<file path="src/rtl/ram_arb_pkg.sv">
// Shared types, default widths and helpers for the two-port data-RAM arbiter.
package ram_arb_pkg;

    localparam int DEF_ADDR_W   = 32;
    localparam int DEF_DATA_W   = 32;
    localparam int DEF_STRB_W   = DEF_DATA_W / 8;
    localparam int DEF_MAX_WAIT = 4;

    typedef enum logic {
        PORT_CORE = 1'b0,
        PORT_AUX  = 1'b1
    } port_id_t;

    // An all-zero byte strobe marks the access as a read.
    function automatic logic is_read(input logic [DEF_STRB_W-1:0] we);
        return (we == '0);
    endfunction

endpackage

</file>
<file path="src/rtl/arb_wait_counter.sv">
// Saturating count of consecutive arbitrations lost by the auxiliary port.
module arb_wait_counter
    import ram_arb_pkg::*;
#(
    parameter int MAX_WAIT = DEF_MAX_WAIT,
    parameter int CNT_W    = $clog2(MAX_WAIT + 1)
) (
    input  logic             clk,
    input  logic             rst_n,
    input  logic             inc_i,
    input  logic             clr_i,
    output logic [CNT_W-1:0] cnt_o,
    output logic             sat_o
);

    logic [CNT_W-1:0] cnt_q;
    logic [CNT_W-1:0] cnt_d;

    always_comb begin
        cnt_d = cnt_q;
        if (clr_i) begin
            cnt_d = '0;
        end else if (inc_i && (cnt_q != CNT_W'(MAX_WAIT))) begin
            cnt_d = cnt_q + 1'b1;
        end
    end

    // NOTE: sequential state uses non-blocking assignments so every flop samples pre-edge values.
    always_ff @(posedge clk) begin
        if (!rst_n) begin
            cnt_q <= '0;
        end else begin
            cnt_q <= cnt_d;
        end
    end

    assign cnt_o = cnt_q;
    assign sat_o = (cnt_q == CNT_W'(MAX_WAIT));

endmodule

</file>
<file path="src/rtl/ram_arbiter.sv">
// Fixed-priority arbiter sharing one data RAM between the core (port 0) and an
// auxiliary master (port 1), with bounded wait for port 1 and 1-cycle read return.
module ram_arbiter
    import ram_arb_pkg::*;
#(
    parameter int ADDR_W   = DEF_ADDR_W,
    parameter int DATA_W   = DEF_DATA_W,
    parameter int MAX_WAIT = DEF_MAX_WAIT
) (
    input  logic                  clk,
    input  logic                  rst_n,
    input  logic                  req0,
    input  logic                  req1,
    input  logic [DATA_W/8-1:0]   we0,
    input  logic [DATA_W/8-1:0]   we1,
    input  logic [ADDR_W-1:0]     addr0,
    input  logic [ADDR_W-1:0]     addr1,
    input  logic [DATA_W-1:0]     wdata0,
    input  logic [DATA_W-1:0]     wdata1,
    output logic                  gnt0,
    output logic                  gnt1,
    output logic                  rvalid0,
    output logic                  rvalid1,
    output logic [DATA_W-1:0]     rdata0,
    output logic [DATA_W-1:0]     rdata1,
    output logic                  ram_r,
    output logic [DATA_W/8-1:0]   ram_w,
    output logic [ADDR_W-1:0]     ram_addr,
    output logic [DATA_W-1:0]     ram_wdata,
    input  logic [DATA_W-1:0]     ram_rdata
);

    localparam int CNT_W = $clog2(MAX_WAIT + 1);

    logic             wait_sat;
    logic [CNT_W-1:0] wait_cnt;
    logic             rpend_q, rpend_d;
    port_id_t         rsel_q,  rsel_d;

    arb_wait_counter #(
        .MAX_WAIT (MAX_WAIT),
        .CNT_W    (CNT_W)
    ) u_wait_counter (
        .clk   (clk),
        .rst_n (rst_n),
        .inc_i (req1 && !gnt1),
        .clr_i (gnt1),
        .cnt_o (wait_cnt),
        .sat_o (wait_sat)
    );

    // NOTE: every output gets a default before the branches, so no latch can be inferred.
    always_comb begin
        gnt0      = 1'b0;
        gnt1      = 1'b0;
        ram_r     = 1'b0;
        ram_w     = '0;
        ram_addr  = '0;
        ram_wdata = '0;
        // The grant path is gated by rst_n so the RAM sees nothing while in reset.
        if (rst_n) begin
            if (req1 && (!req0 || wait_sat)) begin
                gnt1      = 1'b1;
                ram_w     = we1;
                ram_r     = is_read(we1);
                ram_addr  = addr1;
                ram_wdata = wdata1;
            end else if (req0) begin
                gnt0      = 1'b1;
                ram_w     = we0;
                ram_r     = is_read(we0);
                ram_addr  = addr0;
                ram_wdata = wdata0;
            end
        end
    end

    always_comb begin
        rpend_d = ram_r;
        rsel_d  = rsel_q;
        if (ram_r) begin
            rsel_d = gnt1 ? PORT_AUX : PORT_CORE;
        end
    end

    always_ff @(posedge clk) begin
        if (!rst_n) begin
            rpend_q <= 1'b0;
            rsel_q  <= PORT_CORE;
        end else begin
            rpend_q <= rpend_d;
            rsel_q  <= rsel_d;
        end
    end

    // A read captured just before reset asserts is suppressed while rst_n is low.
    assign rvalid0 = rst_n && rpend_q && (rsel_q == PORT_CORE);
    assign rvalid1 = rst_n && rpend_q && (rsel_q == PORT_AUX);
    assign rdata0  = rvalid0 ? ram_rdata : '0;
    assign rdata1  = rvalid1 ? ram_rdata : '0;

endmodule

</file>
<file path="config.mk">
export PLATFORM = asap7
export DESIGN_NAME = ram_arbiter
export DESIGN_NICKNAME = d
export VERILOG_FILES = /design/src/rtl/ram_arb_pkg.sv /design/src/rtl/arb_wait_counter.sv /design/src/rtl/ram_arbiter.sv
export SDC_FILE = /design/constraint.sdc
export NUM_CORES = 1
export LEC_CHECK = 0
export ABC_AREA = 1
export BUFFER_PORTS_ARGS = -buffer_cell BUFx4_ASAP7_75t_R
export CORE_MARGIN = 1
export CORE_UTILIZATION = 24
export CORNER = BC
export CTS_BUF_LIST = BUFx4_ASAP7_75t_R BUFx8_ASAP7_75t_R
export DETAILED_ROUTE_END_ITERATION = 16
export SETUP_SLACK_MARGIN = 10.0
export SYNTH_ARGS = -nofsm -noshare
export SYNTH_HDL_FRONTEND = slang
export SYNTH_SLANG_ARGS = --single-unit
</file>
<file path="constraint.sdc">
# times in ps, capacitances in fF
create_clock -name clk -period 220 [get_ports clk]
set_clock_uncertainty 5 [all_clocks]
set_input_delay 44 -clock clk [delete_from_list [all_inputs] [get_ports clk]]
set_output_delay 44 -clock clk [all_outputs]
set_load 0.5 [all_outputs]
</file>
==> results of run 1 <==
-- cells by family after synthesis --
| group | Yosys count |
|---|---|
| xor+xnor | 1 |
| compound gates | 77 |
| flops | 5 |
| buf+inv | 49 |
| simple gates | 289 |
-- synth_stat cells (2+ instances only) --
cell / count
NOR2x1: 7
BUFx2: 28
AND2x2: 133
NAND2x2: 2
AND3x1: 2
OAI21x1: 3
AOI21x1: 73
INVx1: 10
NAND2x1: 142
NAND3x1: 2
BUFx12f: 2
DFFHQNx1: 5
BUFx3: 6
-- final timing paths --
| check | start | to | slack (ps) | depth (start not counted) |
|---|---|---|---|---|
| hold / removal | rst_n | rsel_q | 31 | 3 |
| setup reg to reg | u_wait_counter.cnt_o[0] | u_wait_counter.cnt_o[1] | 33 | 9 |
| setup / recovery | u_wait_counter.cnt_o[0] | ram_addr[29] | -41 | 9 |
| hold reg to reg | u_wait_counter.cnt_o[2] | u_wait_counter.cnt_o[2] | 53 | 3 |
-- report_power, final --
| group | switching (mW) | internal (mW) |
|---|---|---|
| combinational | 0.135 | 0.214 |
| clock | 0.0142 | 0.0429 |
| sequential | 0.000784 | 0.0359 |
-- sequential cells by signal, indices dropped and copies added (netlist names) --
name / flops
rsel_q: 1
rpend_q: 1
u_wait_counter.cnt_o: 3
-- routing by layer --
metal,vias to the layer above,wire length (um),track usage [%]
M3,372,680,15.58
M4,110,313,7.582
M2,2203,521,15.89
M5,2,116,3.579
M1,1939,-,-
M7,-,0,0
M6,0,0,0
-- area by class of cell --
class	instances	area (sq um)	share of cell area [%]
clock buffer	4	0.4082	0.5013
multi-input combinational	367	37.11	45.56
timing repair buffer	355	39.13	48.05
tap	94	2.741	3.366
sequential	5	1.473	1.808
inverter	12	0.5832	0.7161
-- worst max-delay path: stages, from the launching register on --
cell and delay [ps]:
DFFHQNx2 45, NAND2x2 12, NOR2x1 11, INVx1 10, AOI21x1 15, BUFx6f 21, BUFx12f 17, NAND2x1 12
AOI21x1 9, BUFx4 20
-- stage by stage --
| step | utilization, % | TNS, ps |
|---|---|---|
| 2_1_floorplan | - | 0 |
| 3_3_place_gp | 45.91 | -113.5 |
| 3_5_place_dp | 45.91 | -145.4 |
| 4_1_cts | 49.02 | -2664 |
| 5_1_grt | 49.94 | -3256 |
| 6_report | 49.94 | -2692 |
-- what timing repair did --
item / in CTS / in global routing
pin swaps: 33 / 27
setup buffers: 3 / 3
endpoints found under the setup margin: 103 / 119
gates resized for setup: 115 / 20
cloned: 4 / 3
==> impl_results.html, run 1 <==
<table>
<tr><th>Metric</th><th>Value</th></tr>
<tr><th colspan="2">Worst hold path</th></tr>
<tr><td>Hold Crit Class</td><td>in -&gt; reg</td></tr>
<tr><th colspan="2">Global route</th></tr>
<tr><td>Final global-route overflow total</td><td>0</td></tr>
<tr><td>Number of global-route vias before repair</td><td>4960</td></tr>
<tr><td>First-pass GRT wire length</td><td>2497 um</td></tr>
<tr><td>All-layer global routing usage</td><td>8.615%</td></tr>
<tr><td>Pin count of the biggest net entering global routing</td><td>61</td></tr>
<tr><th colspan="2">Floorplanning</th></tr>
<tr><td>Die area</td><td>222.4 sq um</td></tr>
<tr><td>Number of placed I/O pins</td><td>309</td></tr>
<tr><td>Core Box Area</td><td>163.1 sq um</td></tr>
<tr><td>Die Width</td><td>14.91 um</td></tr>
<tr><td>Effective utilization at floorplan</td><td>24.54%</td></tr>
<tr><td>Die height</td><td>14.91 um</td></tr>
<tr><td>Floorplan row count</td><td>47</td></tr>
<tr><th colspan="2">Cells and area</th></tr>
<tr><td>Final instance count without filler cells</td><td>837</td></tr>
<tr><td>Count of antenna diodes in the layout</td><td>0</td></tr>
<tr><td>Commonest non-fill, non-tap cell in the layout</td><td>BUFx4</td></tr>
<tr><td>Layout Nets</td><td>916</td></tr>
<tr><td>Final standard cell area without fillers</td><td>81.44 sq um</td></tr>
<tr><td>Layout fillers</td><td>868</td></tr>
<tr><td>Fraction of layout instances using a drive strength above 1</td><td>67.97%</td></tr>
<tr><td>Top library cells by usage in the layout, fill and taps aside</td><td>278 x BUFx4, 138 x NAND2x1, 101 x AND2x2, 73 x AOI21x1, 49 x BUFx6f</td></tr>
<tr><td>Synth-to-Final Area Change</td><td>103.5%</td></tr>
<tr><th colspan="2">Logic synthesis</th></tr>
<tr><td>Simple-gate area share of the yosys netlist</td><td>63.83%</td></tr>
<tr><td>Number of nets produced by synthesis</td><td>593</td></tr>
<tr><td>Share of the synthesized area in compound gates (AO/OA/AOI/OAI)</td><td>22.59%</td></tr>
<tr><td>Sequential fraction of the synthesis area</td><td>3.643%</td></tr>
<tr><td>Number of standard cells after synthesis</td><td>421</td></tr>
<tr><td>Cells taking the most area after synthesis</td><td>NAND2x1 31%, AND2x2 29%, AOI21x1 21%, BUFx2 5.1%, DFFHQNx1 3.6%</td></tr>
<tr><td>Async set or reset register ratio after synthesis</td><td>0%</td></tr>
<tr><td>Xor/xnor cell area share of the yosys netlist</td><td>0.4007%</td></tr>
<tr><td>Adder and majority gate portion of the synthesized area</td><td>0%</td></tr>
<tr><td>Area share of the largest cell type after synthesis</td><td>31.04%</td></tr>
<tr><td>Number of synthesized register bits</td><td>5</td></tr>
<tr><td>Most instantiated flip-flop cell in the synthesis netlist</td><td>DFFHQNx1</td></tr>
<tr><td>Netlist cell types</td><td>19</td></tr>
<tr><td>Post-synthesis cell area</td><td>40.02 sq um</td></tr>
<tr><td>Number of warning messages in the yosys log</td><td>1</td></tr>
<tr><td>Average cell area after synthesis</td><td>0.09506 sq um</td></tr>
<tr><td>Cell type with the highest aggregate area in the netlist</td><td>NAND2x1</td></tr>
<tr><td>Dominant combinational cell family by area after synthesis</td><td>simple AND/OR/NAND/NOR gates</td></tr>
<tr><th colspan="2">Place</th></tr>
<tr><td>Post-placement setup slack</td><td>-7.899 ps</td></tr>
<tr><td>RePlAce Congestion</td><td>0.5478</td></tr>
<tr><td>Estimated wirelength of the detail-placed design</td><td>1409 um</td></tr>
<tr><td>Number of placed instances, taps included</td><td>820</td></tr>
<tr><td>Placed Instance Area</td><td>74.88 sq um</td></tr>
<tr><td>Count of buffers from port buffering</td><td>308</td></tr>
<tr><th colspan="2">Power and ir drop</th></tr>
<tr><td>Leak</td><td>67.30 nW</td></tr>
<tr><td>Post-layout total power</td><td>442.7 uW</td></tr>
<tr><td>Max IR drop VDD</td><td>0.001924 V</td></tr>
<tr><td>Areal power density over the cells</td><td>5436 nW/um^2</td></tr>
<tr><th colspan="2">Routing</th></tr>
<tr><td>Drt first-iter violations</td><td>58</td></tr>
<tr><td>Number of remaining DRC errors</td><td>0</td></tr>
<tr><td>Initial DRT Pass Iterations</td><td>3</td></tr>
<tr><td>Vias</td><td>4626</td></tr>
<tr><td>Final routed wire length divided by cell count</td><td>1.950 um</td></tr>
<tr><td>Number of nets with antenna violations after detailed routing</td><td>0</td></tr>
<tr><td>Wire length reported by the detailed router</td><td>1632 um</td></tr>
<tr><td>Vias per cell</td><td>5.527</td></tr>
<tr><th colspan="2">Status</th></tr>
<tr><td>Failing checks</td><td>setup timing</td></tr>
<tr><td>Run status</td><td>finished, violations left</td></tr>
<tr><th colspan="2">Clock network</th></tr>
<tr><td>Clock buffer depth</td><td>2</td></tr>
<tr><td>Clock buffers created by TritonCTS</td><td>3</td></tr>
<tr><td>H-Tree Level Count</td><td>1</td></tr>
<tr><td>CTS tree</td><td>built</td></tr>
<tr><td>Clock edge transition at the registers on the reported setup and hold paths</td><td>8 ps</td></tr>
<tr><td>Sinks on Clock Net</td><td>5</td></tr>
<tr><td>Clock latency reported for the late side of the worst-skew pair</td><td>33 ps</td></tr>
<tr><td>Hold buffer count at CTS</td><td>0</td></tr>
<tr><td>Root buffer cell</td><td>BUFx4</td></tr>
<tr><th colspan="2">Setup path</th></tr>
<tr><td>Crit path max fanout</td><td>13</td></tr>
<tr><td>Crit path launch type</td><td>register</td></tr>
<tr><td>Worst setup EP type</td><td>output pin</td></tr>
<tr><td>Worst setup path class</td><td>reg -&gt; out</td></tr>
<tr><td>Required arrival time at the worst endpoint</td><td>171 ps</td></tr>
<tr><td>Worst path arrival time</td><td>212 ps</td></tr>
<tr><th colspan="2">Flow run</th></tr>
<tr><td>Number of max-cap violations</td><td>0</td></tr>
<tr><th colspan="2">Timing</th></tr>
<tr><td>Worst hold slack after final layout</td><td>30.68 ps</td></tr>
<tr><td>Max transition margin</td><td>76.69%</td></tr>
<tr><td>Final setup fails</td><td>71</td></tr>
<tr><td>Final setup slack of the worst path</td><td>-41.19 ps</td></tr>
<tr><td>Measured slew at the worst slew-check pin</td><td>74.59 ps</td></tr>
<tr><td>Setup repair after global routing missed its margin</td><td>yes</td></tr>
<tr><td>Number of slew-limit violations in the final report</td><td>0</td></tr>
<tr><td>Final period util</td><td>118.7%</td></tr>
<tr><td>Clock period minus worst slack</td><td>261.2 ps</td></tr>
<tr><td>Peak clock frequency supported by timing</td><td>3829 MHz</td></tr>
<tr><td>Hold violation count in the final report</td><td>0</td></tr>
</table>
Power figures use the tool's default switching activity.
==> run 2, diff against run 1 <==
--- a/config.mk
+++ b/config.mk
@@ -12,6 +12,7 @@
 export CORNER = BC
 export CTS_BUF_LIST = BUFx4_ASAP7_75t_R BUFx8_ASAP7_75t_R
 export DETAILED_ROUTE_END_ITERATION = 16
+export RECOVER_POWER = 100
 export SETUP_SLACK_MARGIN = 10.0
 export SYNTH_ARGS = -nofsm -noshare
 export SYNTH_HDL_FRONTEND = slang
==> impl_results.html, run 2 (same netlist as run 1, synthesis figures left out) <==
<table>
<tr><th>Metric</th><th>Value</th></tr>
<tr><th colspan="2">Timing</th></tr>
<tr><td>Clock period minus worst slack</td><td>261.2 ps (unchanged)</td></tr>
<tr><td>Worst hold slack after final layout</td><td>30.69 ps (+0.006800 ps)</td></tr>
<tr><td>Measured slew at the worst slew-check pin</td><td>74.59 ps (+0.0009155 ps)</td></tr>
<tr><td>Final setup fails</td><td>78 (+9.9%)</td></tr>
<tr><td>Sum of negative setup slack</td><td>-2697 ps (-5.320 ps)</td></tr>
<tr><td>Final period util</td><td>118.7% (unchanged)</td></tr>
<tr><td>Hold violation count in the final report</td><td>0 (unchanged)</td></tr>
<tr><td>Final setup slack of the worst path</td><td>-41.19 ps (unchanged)</td></tr>
<tr><td>Peak clock frequency supported by timing</td><td>3829 MHz (unchanged)</td></tr>
<tr><td>Max transition margin</td><td>76.69% (about the same)</td></tr>
<tr><td>Setup repair after global routing missed its margin</td><td>yes</td></tr>
<tr><td>Number of slew-limit violations in the final report</td><td>0 (unchanged)</td></tr>
<tr><th colspan="2">Setup path</th></tr>
<tr><td>Crit path launch type</td><td>register</td></tr>
<tr><td>Required arrival time at the worst endpoint</td><td>171 ps (about the same)</td></tr>
<tr><td>Worst setup EP type</td><td>output pin</td></tr>
<tr><td>Crit path max fanout</td><td>13 (unchanged)</td></tr>
<tr><td>Launch instance of the worst register-to-register path</td><td>u_wait_counter.cnt_o[0]</td></tr>
<tr><td>Worst setup path class</td><td>reg -&gt; out</td></tr>
<tr><td>Worst path arrival time</td><td>212 ps (about the same)</td></tr>
<tr><td>Worst setup path start</td><td>u_wait_counter.cnt_o[0]</td></tr>
<tr><th colspan="2">Cells and area</th></tr>
<tr><td>Commonest non-fill, non-tap cell in the layout</td><td>BUFx4</td></tr>
<tr><td>Count of antenna diodes in the layout</td><td>0 (unchanged)</td></tr>
<tr><td>Fraction of layout instances using a drive strength above 1</td><td>67.97% (unchanged)</td></tr>
<tr><td>Final core utilization</td><td>49.79% (-0.14 points)</td></tr>
<tr><td>Number of flip-flops under the largest register name</td><td>3 (unchanged)</td></tr>
<tr><td>Final standard cell area without fillers</td><td>81.21 sq um (-0.29%)</td></tr>
<tr><td>Top library cells by usage in the layout, fill and taps aside</td><td>278 x BUFx4, 138 x NAND2x1, 101 x AND2x2, 73 x AOI21x1, 46 x BUFx6f</td></tr>
<tr><td>Final instance count without filler cells</td><td>837 (unchanged)</td></tr>
<tr><td>Layout Nets</td><td>916 (unchanged)</td></tr>
<tr><td>Synth-to-Final Area Change</td><td>102.9%</td></tr>
<tr><th colspan="2">Global route</th></tr>
<tr><td>Number of global-route vias before repair</td><td>4960 (unchanged)</td></tr>
<tr><td>First-pass GRT wire length</td><td>2497 um (unchanged)</td></tr>
<tr><td>Pin count of the biggest net entering global routing</td><td>61 (unchanged)</td></tr>
<tr><td>Final global-route overflow total</td><td>0 (unchanged)</td></tr>
<tr><td>All-layer global routing usage</td><td>8.615% (unchanged)</td></tr>
<tr><th colspan="2">Routing</th></tr>
<tr><td>Number of remaining DRC errors</td><td>0 (unchanged)</td></tr>
<tr><td>Vias</td><td>4634 (+0.17%)</td></tr>
<tr><td>Wire length reported by the detailed router</td><td>1634 um (+0.12%)</td></tr>
<tr><td>M4 wirelength from detailed routing</td><td>313 um (unchanged)</td></tr>
<tr><td>Final routed wire length divided by cell count</td><td>1.952 um (+0.12%)</td></tr>
<tr><td>WL M2</td><td>522 um (+0.19%)</td></tr>
<tr><td>Number of nets with antenna violations after detailed routing</td><td>0 (unchanged)</td></tr>
<tr><td>Routed wire length on M3</td><td>682 um (+0.29%)</td></tr>
<tr><td>Drt first-iter violations</td><td>82 (+41%)</td></tr>
<tr><td>Vias per cell</td><td>5.536 (+0.17%)</td></tr>
<tr><td>Initial DRT Pass Iterations</td><td>4 (+1)</td></tr>
<tr><th colspan="2">Worst hold path</th></tr>
<tr><td>Hold Crit Class</td><td>in -&gt; reg</td></tr>
<tr><td>Beginning of the worst hold path</td><td>rst_n</td></tr>
<tr><th colspan="2">Place</th></tr>
<tr><td>RePlAce Congestion</td><td>0.5478 (unchanged)</td></tr>
<tr><td>Number of placed instances, taps included</td><td>820 (unchanged)</td></tr>
<tr><td>Post-placement setup slack</td><td>-7.899 ps (unchanged)</td></tr>
<tr><td>Count of buffers from port buffering</td><td>308 (unchanged)</td></tr>
<tr><td>Placed Instance Area</td><td>74.88 sq um (unchanged)</td></tr>
<tr><td>Estimated wirelength of the detail-placed design</td><td>1409 um (unchanged)</td></tr>
<tr><th colspan="2">Power and ir drop</th></tr>
<tr><td>Max IR drop VDD</td><td>0.001944 V (+1.0%)</td></tr>
<tr><td>Post-layout total power</td><td>442.4 uW (about the same)</td></tr>
<tr><td>Leak</td><td>66.86 nW (-0.65%)</td></tr>
<tr><td>Areal power density over the cells</td><td>5448 nW/um^2 (+0.22%)</td></tr>
<tr><th colspan="2">Clock network</th></tr>
<tr><td>Root buffer cell</td><td>BUFx4</td></tr>
<tr><td>Clock edge transition at the registers on the reported setup and hold paths</td><td>8 ps (about the same)</td></tr>
<tr><td>H-Tree Level Count</td><td>1 (unchanged)</td></tr>
<tr><td>Clock latency reported for the late side of the worst-skew pair</td><td>33 ps (about the same)</td></tr>
<tr><td>Hold buffer count at CTS</td><td>0 (unchanged)</td></tr>
<tr><td>CTS tree</td><td>built</td></tr>
<tr><td>Clock buffers created by TritonCTS</td><td>3 (unchanged)</td></tr>
<tr><td>Clock buffer depth</td><td>2 (unchanged)</td></tr>
<tr><td>Sinks on Clock Net</td><td>5 (unchanged)</td></tr>
<tr><th colspan="2">Status</th></tr>
<tr><td>Failing checks</td><td>setup timing</td></tr>
<tr><td>Run status</td><td>finished, violations left</td></tr>
<tr><th colspan="2">Floorplanning</th></tr>
<tr><td>Effective utilization at floorplan</td><td>24.54% (unchanged)</td></tr>
<tr><td>Die area</td><td>222.4 sq um (unchanged)</td></tr>
<tr><td>Die Width</td><td>14.91 um (unchanged)</td></tr>
<tr><td>Die height</td><td>14.91 um (unchanged)</td></tr>
<tr><td>Number of placed I/O pins</td><td>309 (unchanged)</td></tr>
<tr><td>Floorplan row count</td><td>47 (unchanged)</td></tr>
<tr><td>Core Box Area</td><td>163.1 sq um (unchanged)</td></tr>
<tr><th colspan="2">Flow run</th></tr>
<tr><td>Number of max-cap violations</td><td>0 (unchanged)</td></tr>
</table>
## run 2: cell count changes in the layout (fill, tap and decap cells not counted)
cell	previous run	this run
BUFx6f	49	46
BUFx3	20	19
BUFx2	0	4
## run 2: per-layer routing
metal | global-route usage [%] | part of all wire, % | vias up
M1 | - | - | 1939
M2 | 15.89 | 32 | 2213
M3 | 15.58 | 42 | 370
M4 | 7.582 | 19 | 110
M5 | 3.579 | 7.1 | 2
M6 | 0 | 0 | 0
M7 | 0 | 0 | -
## run 2: repair_timing
action,CTS,global route
hold endpoints to repair,0,0
pin swaps,33,27
resized for setup,115,20
cloned,4,3
setup buffers,3,3
setup endpoints to repair,103,119
## run 2: area by class of cell
| cell class | count | area (sq um) |
|---|---|---|
| well taps | 94 | 2.741 |
| inverters | 12 | 0.5832 |
| fillers | 869 | 81.88 |
| multi-input cells | 367 | 37.11 |
| clock buffers | 4 | 0.4082 |
| flip-flops and latches | 5 | 1.473 |
| repair buffers | 355 | 38.90 |
## run 2: final timing paths
kind                                   to  slack [ps]  depth (start not counted)
hold / removal                     rsel_q          31                          3
setup reg to reg  u_wait_counter.cnt_o[1]          29                          9
setup / recovery             ram_addr[29]         -41                          9
hold reg to reg   u_wait_counter.cnt_o[2]          54                          3
## run 2: worst max-delay path, stage by stage (launching register included)
cell      delay (ps)
DFFHQNx2          45
NAND2x2           12
NOR2x1            11
INVx1             10
AOI21x1           15
BUFx6f            21
BUFx12f           17
NAND2x1           12
AOI21x1            9
BUFx4             20
## run 2: report_power, final
part	leakage [nW]	internal (mW)	switching [mW]
Combinational	65.7	0.214	0.135
Sequential	0.864	0.0359	0.000784
Clock	0.304	0.0429	0.0142
Total	66.9	0.293	0.150
==> run 3, diff against run 2 <==
--- a/config.mk
+++ b/config.mk
@@ -13,6 +13,7 @@
 export CTS_BUF_LIST = BUFx4_ASAP7_75t_R BUFx8_ASAP7_75t_R
 export DETAILED_ROUTE_END_ITERATION = 16
 export RECOVER_POWER = 100
+export REMOVE_ABC_BUFFERS = 1
 export SETUP_SLACK_MARGIN = 10.0
 export SYNTH_ARGS = -nofsm -noshare
 export SYNTH_HDL_FRONTEND = slang
==> impl_results.html, run 3 (same netlist as run 1, synthesis figures left out) <==
<table>
<tr><th>Metric</th><th>Value</th></tr>
<tr><th colspan="2">Status</th></tr>
<tr><td>Run status</td><td>finished, violations left</td></tr>
<tr><td>Failing checks</td><td>setup timing</td></tr>
<tr><th colspan="2">Timing</th></tr>
<tr><td>Measured slew at the worst slew-check pin</td><td>61.13 ps (-13.46 ps)</td></tr>
<tr><td>Final setup fails</td><td>71 (-9.0%)</td></tr>
<tr><td>Max transition margin</td><td>80.90% (+4.2 points)</td></tr>
<tr><td>Worst hold slack after final layout</td><td>29.44 ps (-1.251 ps)</td></tr>
<tr><td>Final setup slack of the worst path</td><td>-43.87 ps (-2.687 ps)</td></tr>
<tr><td>Hold violation count in the final report</td><td>0 (unchanged)</td></tr>
<tr><td>Setup repair after global routing missed its margin</td><td>yes</td></tr>
<tr><td>Number of slew-limit violations in the final report</td><td>0 (unchanged)</td></tr>
<tr><td>Sum of negative setup slack</td><td>-2807 ps (-110.3 ps)</td></tr>
<tr><td>Final period util</td><td>119.9% (+1.2 points)</td></tr>
<tr><td>Clock period minus worst slack</td><td>263.9 ps (+2.687 ps)</td></tr>
<tr><td>Peak clock frequency supported by timing</td><td>3790 MHz (-1.0%)</td></tr>
<tr><th colspan="2">Setup path</th></tr>
<tr><td>Worst setup EP type</td><td>output pin</td></tr>
<tr><td>Worst path max stage delay</td><td>43 ps (-3 ps)</td></tr>
<tr><td>Crit path max fanout</td><td>8 (-5)</td></tr>
<tr><td>Slowest cell on the critical path</td><td>DFFHQNx1</td></tr>
<tr><td>Number of buffers and inverters on the critical path</td><td>4 (unchanged)</td></tr>
<tr><td>Worst setup path class</td><td>reg -&gt; out</td></tr>
<tr><td>Worst path arrival time</td><td>215 ps (+3 ps)</td></tr>
<tr><td>Crit path launch type</td><td>register</td></tr>
<tr><td>Required arrival time at the worst endpoint</td><td>171 ps (about the same)</td></tr>
<tr><td>Largest delay contributor family on the critical path</td><td>buffers and inverters</td></tr>
<tr><td>Ordered cell list for the critical path</td><td>NAND2x2, NOR2x1, INVx1, AOI21x1, BUFx2, BUFx4f, NAND3x1, OAI21x1, BUFx4</td></tr>
<tr><th colspan="2">Clock network</th></tr>
<tr><td>Sinks on Clock Net</td><td>5 (unchanged)</td></tr>
<tr><td>Clock buffers created by TritonCTS</td><td>3 (unchanged)</td></tr>
<tr><td>Clock buffer depth</td><td>2 (unchanged)</td></tr>
<tr><td>Root buffer cell</td><td>BUFx4</td></tr>
<tr><td>H-Tree Level Count</td><td>1 (unchanged)</td></tr>
<tr><td>Clock latency reported for the late side of the worst-skew pair</td><td>34 ps (about the same)</td></tr>
<tr><td>Clock edge transition at the registers on the reported setup and hold paths</td><td>9 ps (about the same)</td></tr>
<tr><td>CTS tree</td><td>built</td></tr>
<tr><th colspan="2">Flow run</th></tr>
<tr><td>Number of max-cap violations</td><td>0 (unchanged)</td></tr>
<tr><th colspan="2">Floorplanning</th></tr>
<tr><td>Number of placed I/O pins</td><td>309 (unchanged)</td></tr>
<tr><td>Die height</td><td>14.91 um (unchanged)</td></tr>
<tr><td>Core Box Area</td><td>163.1 sq um (unchanged)</td></tr>
<tr><td>Floorplan row count</td><td>47 (unchanged)</td></tr>
<tr><td>Die Width</td><td>14.91 um (unchanged)</td></tr>
<tr><td>Effective utilization at floorplan</td><td>24.54% (unchanged)</td></tr>
<tr><td>Die area</td><td>222.4 sq um (unchanged)</td></tr>
<tr><th colspan="2">Cells and area</th></tr>
<tr><td>Final core utilization</td><td>50.78% (+0.98 points)</td></tr>
<tr><td>Top library cells by usage in the layout, fill and taps aside</td><td>250 x BUFx4, 131 x NAND2x1, 94 x AND2x2, 73 x AOI21x1, 46 x BUFx6f</td></tr>
<tr><td>Number of flip-flops under the largest register name</td><td>3 (unchanged)</td></tr>
<tr><td>Layout Nets</td><td>914 (-0.22%)</td></tr>
<tr><td>Fraction of layout instances using a drive strength above 1</td><td>68.56% (+0.59 points)</td></tr>
<tr><td>Count of antenna diodes in the layout</td><td>0 (unchanged)</td></tr>
<tr><td>Final standard cell area without fillers</td><td>82.81 sq um (+2.0%)</td></tr>
<tr><td>Commonest non-fill, non-tap cell in the layout</td><td>BUFx4</td></tr>
<tr><td>Final instance count without filler cells</td><td>835 (-0.24%)</td></tr>
<tr><td>Synth-to-Final Area Change</td><td>106.9%</td></tr>
<tr><th colspan="2">Routing</th></tr>
<tr><td>Number of remaining DRC errors</td><td>0 (unchanged)</td></tr>
<tr><td>Drt first-iter violations</td><td>37 (-55%)</td></tr>
<tr><td>Vias</td><td>4698 (+1.4%)</td></tr>
<tr><td>Vias per cell</td><td>5.626 (+1.6%)</td></tr>
<tr><td>Final routed wire length divided by cell count</td><td>2.059 um (+5.5%)</td></tr>
<tr><td>Wire length reported by the detailed router</td><td>1719 um (+5.2%)</td></tr>
<tr><td>Number of nets with antenna violations after detailed routing</td><td>0 (unchanged)</td></tr>
<tr><td>Initial DRT Pass Iterations</td><td>2 (-2)</td></tr>
<tr><th colspan="2">Global route</th></tr>
<tr><td>M2 Use GR</td><td>16.68% (+0.80 points)</td></tr>
<tr><td>Number of global-route vias before repair</td><td>4745 (-4.3%)</td></tr>
<tr><td>M4 Usage GRT</td><td>8.371% (+0.79 points)</td></tr>
<tr><td>Final global-route overflow total</td><td>0 (unchanged)</td></tr>
<tr><td>All-layer global routing usage</td><td>8.767% (+0.15 points)</td></tr>
<tr><td>Pin count of the biggest net entering global routing</td><td>51 (-16%)</td></tr>
<tr><td>First-pass GRT wire length</td><td>2500 um (+0.12%)</td></tr>
<tr><td>Most Crowded Layer GR</td><td>M2</td></tr>
<tr><td>Fraction of M3 tracks used by global routing</td><td>15.14% (-0.45 points)</td></tr>
<tr><th colspan="2">Place</th></tr>
<tr><td>Number of placed instances, taps included</td><td>816 (-0.49%)</td></tr>
<tr><td>Post-placement setup slack</td><td>-15.74 ps (-7.836 ps)</td></tr>
<tr><td>Count of buffers from port buffering</td><td>308 (unchanged)</td></tr>
<tr><td>Estimated wirelength of the detail-placed design</td><td>1427 um (+1.3%)</td></tr>
<tr><td>Placed Instance Area</td><td>74.46 sq um (-0.56%)</td></tr>
<tr><td>RePlAce Congestion</td><td>0.5664 (+3.4%)</td></tr>
<tr><th colspan="2">Worst hold path</th></tr>
<tr><td>Hold Crit Class</td><td>in -&gt; reg</td></tr>
<tr><th colspan="2">Power and ir drop</th></tr>
<tr><td>Areal power density over the cells</td><td>5313 nW/um^2 (-2.5%)</td></tr>
<tr><td>Post-layout total power</td><td>440.0 uW (-0.55%)</td></tr>
<tr><td>Max IR drop VDD</td><td>0.001769 V (-9.0%)</td></tr>
<tr><td>Leak</td><td>69.88 nW (+4.5%)</td></tr>
</table>
## run 3: tightest hold or removal path: cells and delay by family
kind	cells	cell delay (ps)
compound gates	2	13
buf+inv	1	21
## run 3: area by class of cell
type | count | area [sq um]
multi-input combinational | 367 | 37.89
clock inverter | 1 | 0.05832
timing repair buffer | 352 | 39.63
clock buffer | 3 | 0.3062
tap | 94 | 2.741
sequential | 5 | 1.458
timing repair inverter | 1 | 0.1166
fill | 865 | 80.28
inverter | 12 | 0.6124
## run 3: power breakdown
part / total (mW) / switching, mW / leakage [nW] / internal (mW)
Clock: 0.0502 / 0.0164 / 0.261 / 0.0337
Sequential: 0.0364 / 0.000779 / 0.822 / 0.0356
Combinational: 0.353 / 0.140 / 68.8 / 0.213
Total: 0.440 / 0.158 / 69.9 / 0.282
## run 3: metal layers
| layer | routed length, um | part of all wire (%) |
|---|---|---|
| M2 | 567 | 33 |
| M3 | 695 | 40 |
| M4 | 350 | 20 |
| M5 | 105 | 6.1 |
| M6 | 0 | 0 |
| M7 | 0 | 0 |
## run 3: timing repair
item,CTS,global route
hold buffers,0,0
resized for setup,37,151
pin swaps,2,46
gates cloned,5,6
setup buffers,2,2
endpoints found under the setup margin,105,135
## run 3: worst paths after layout
kind                                               from                       to  slack (ps)  cells past startpoint
worst min-delay path                              rst_n                   rsel_q          29                      3
worst min register to register                   rsel_q                   rsel_q          45                      2
worst max register to register  u_wait_counter.cnt_o[0]  u_wait_counter.cnt_o[2]          27                     10
worst max-delay path            u_wait_counter.cnt_o[0]                    ram_r         -44                      9
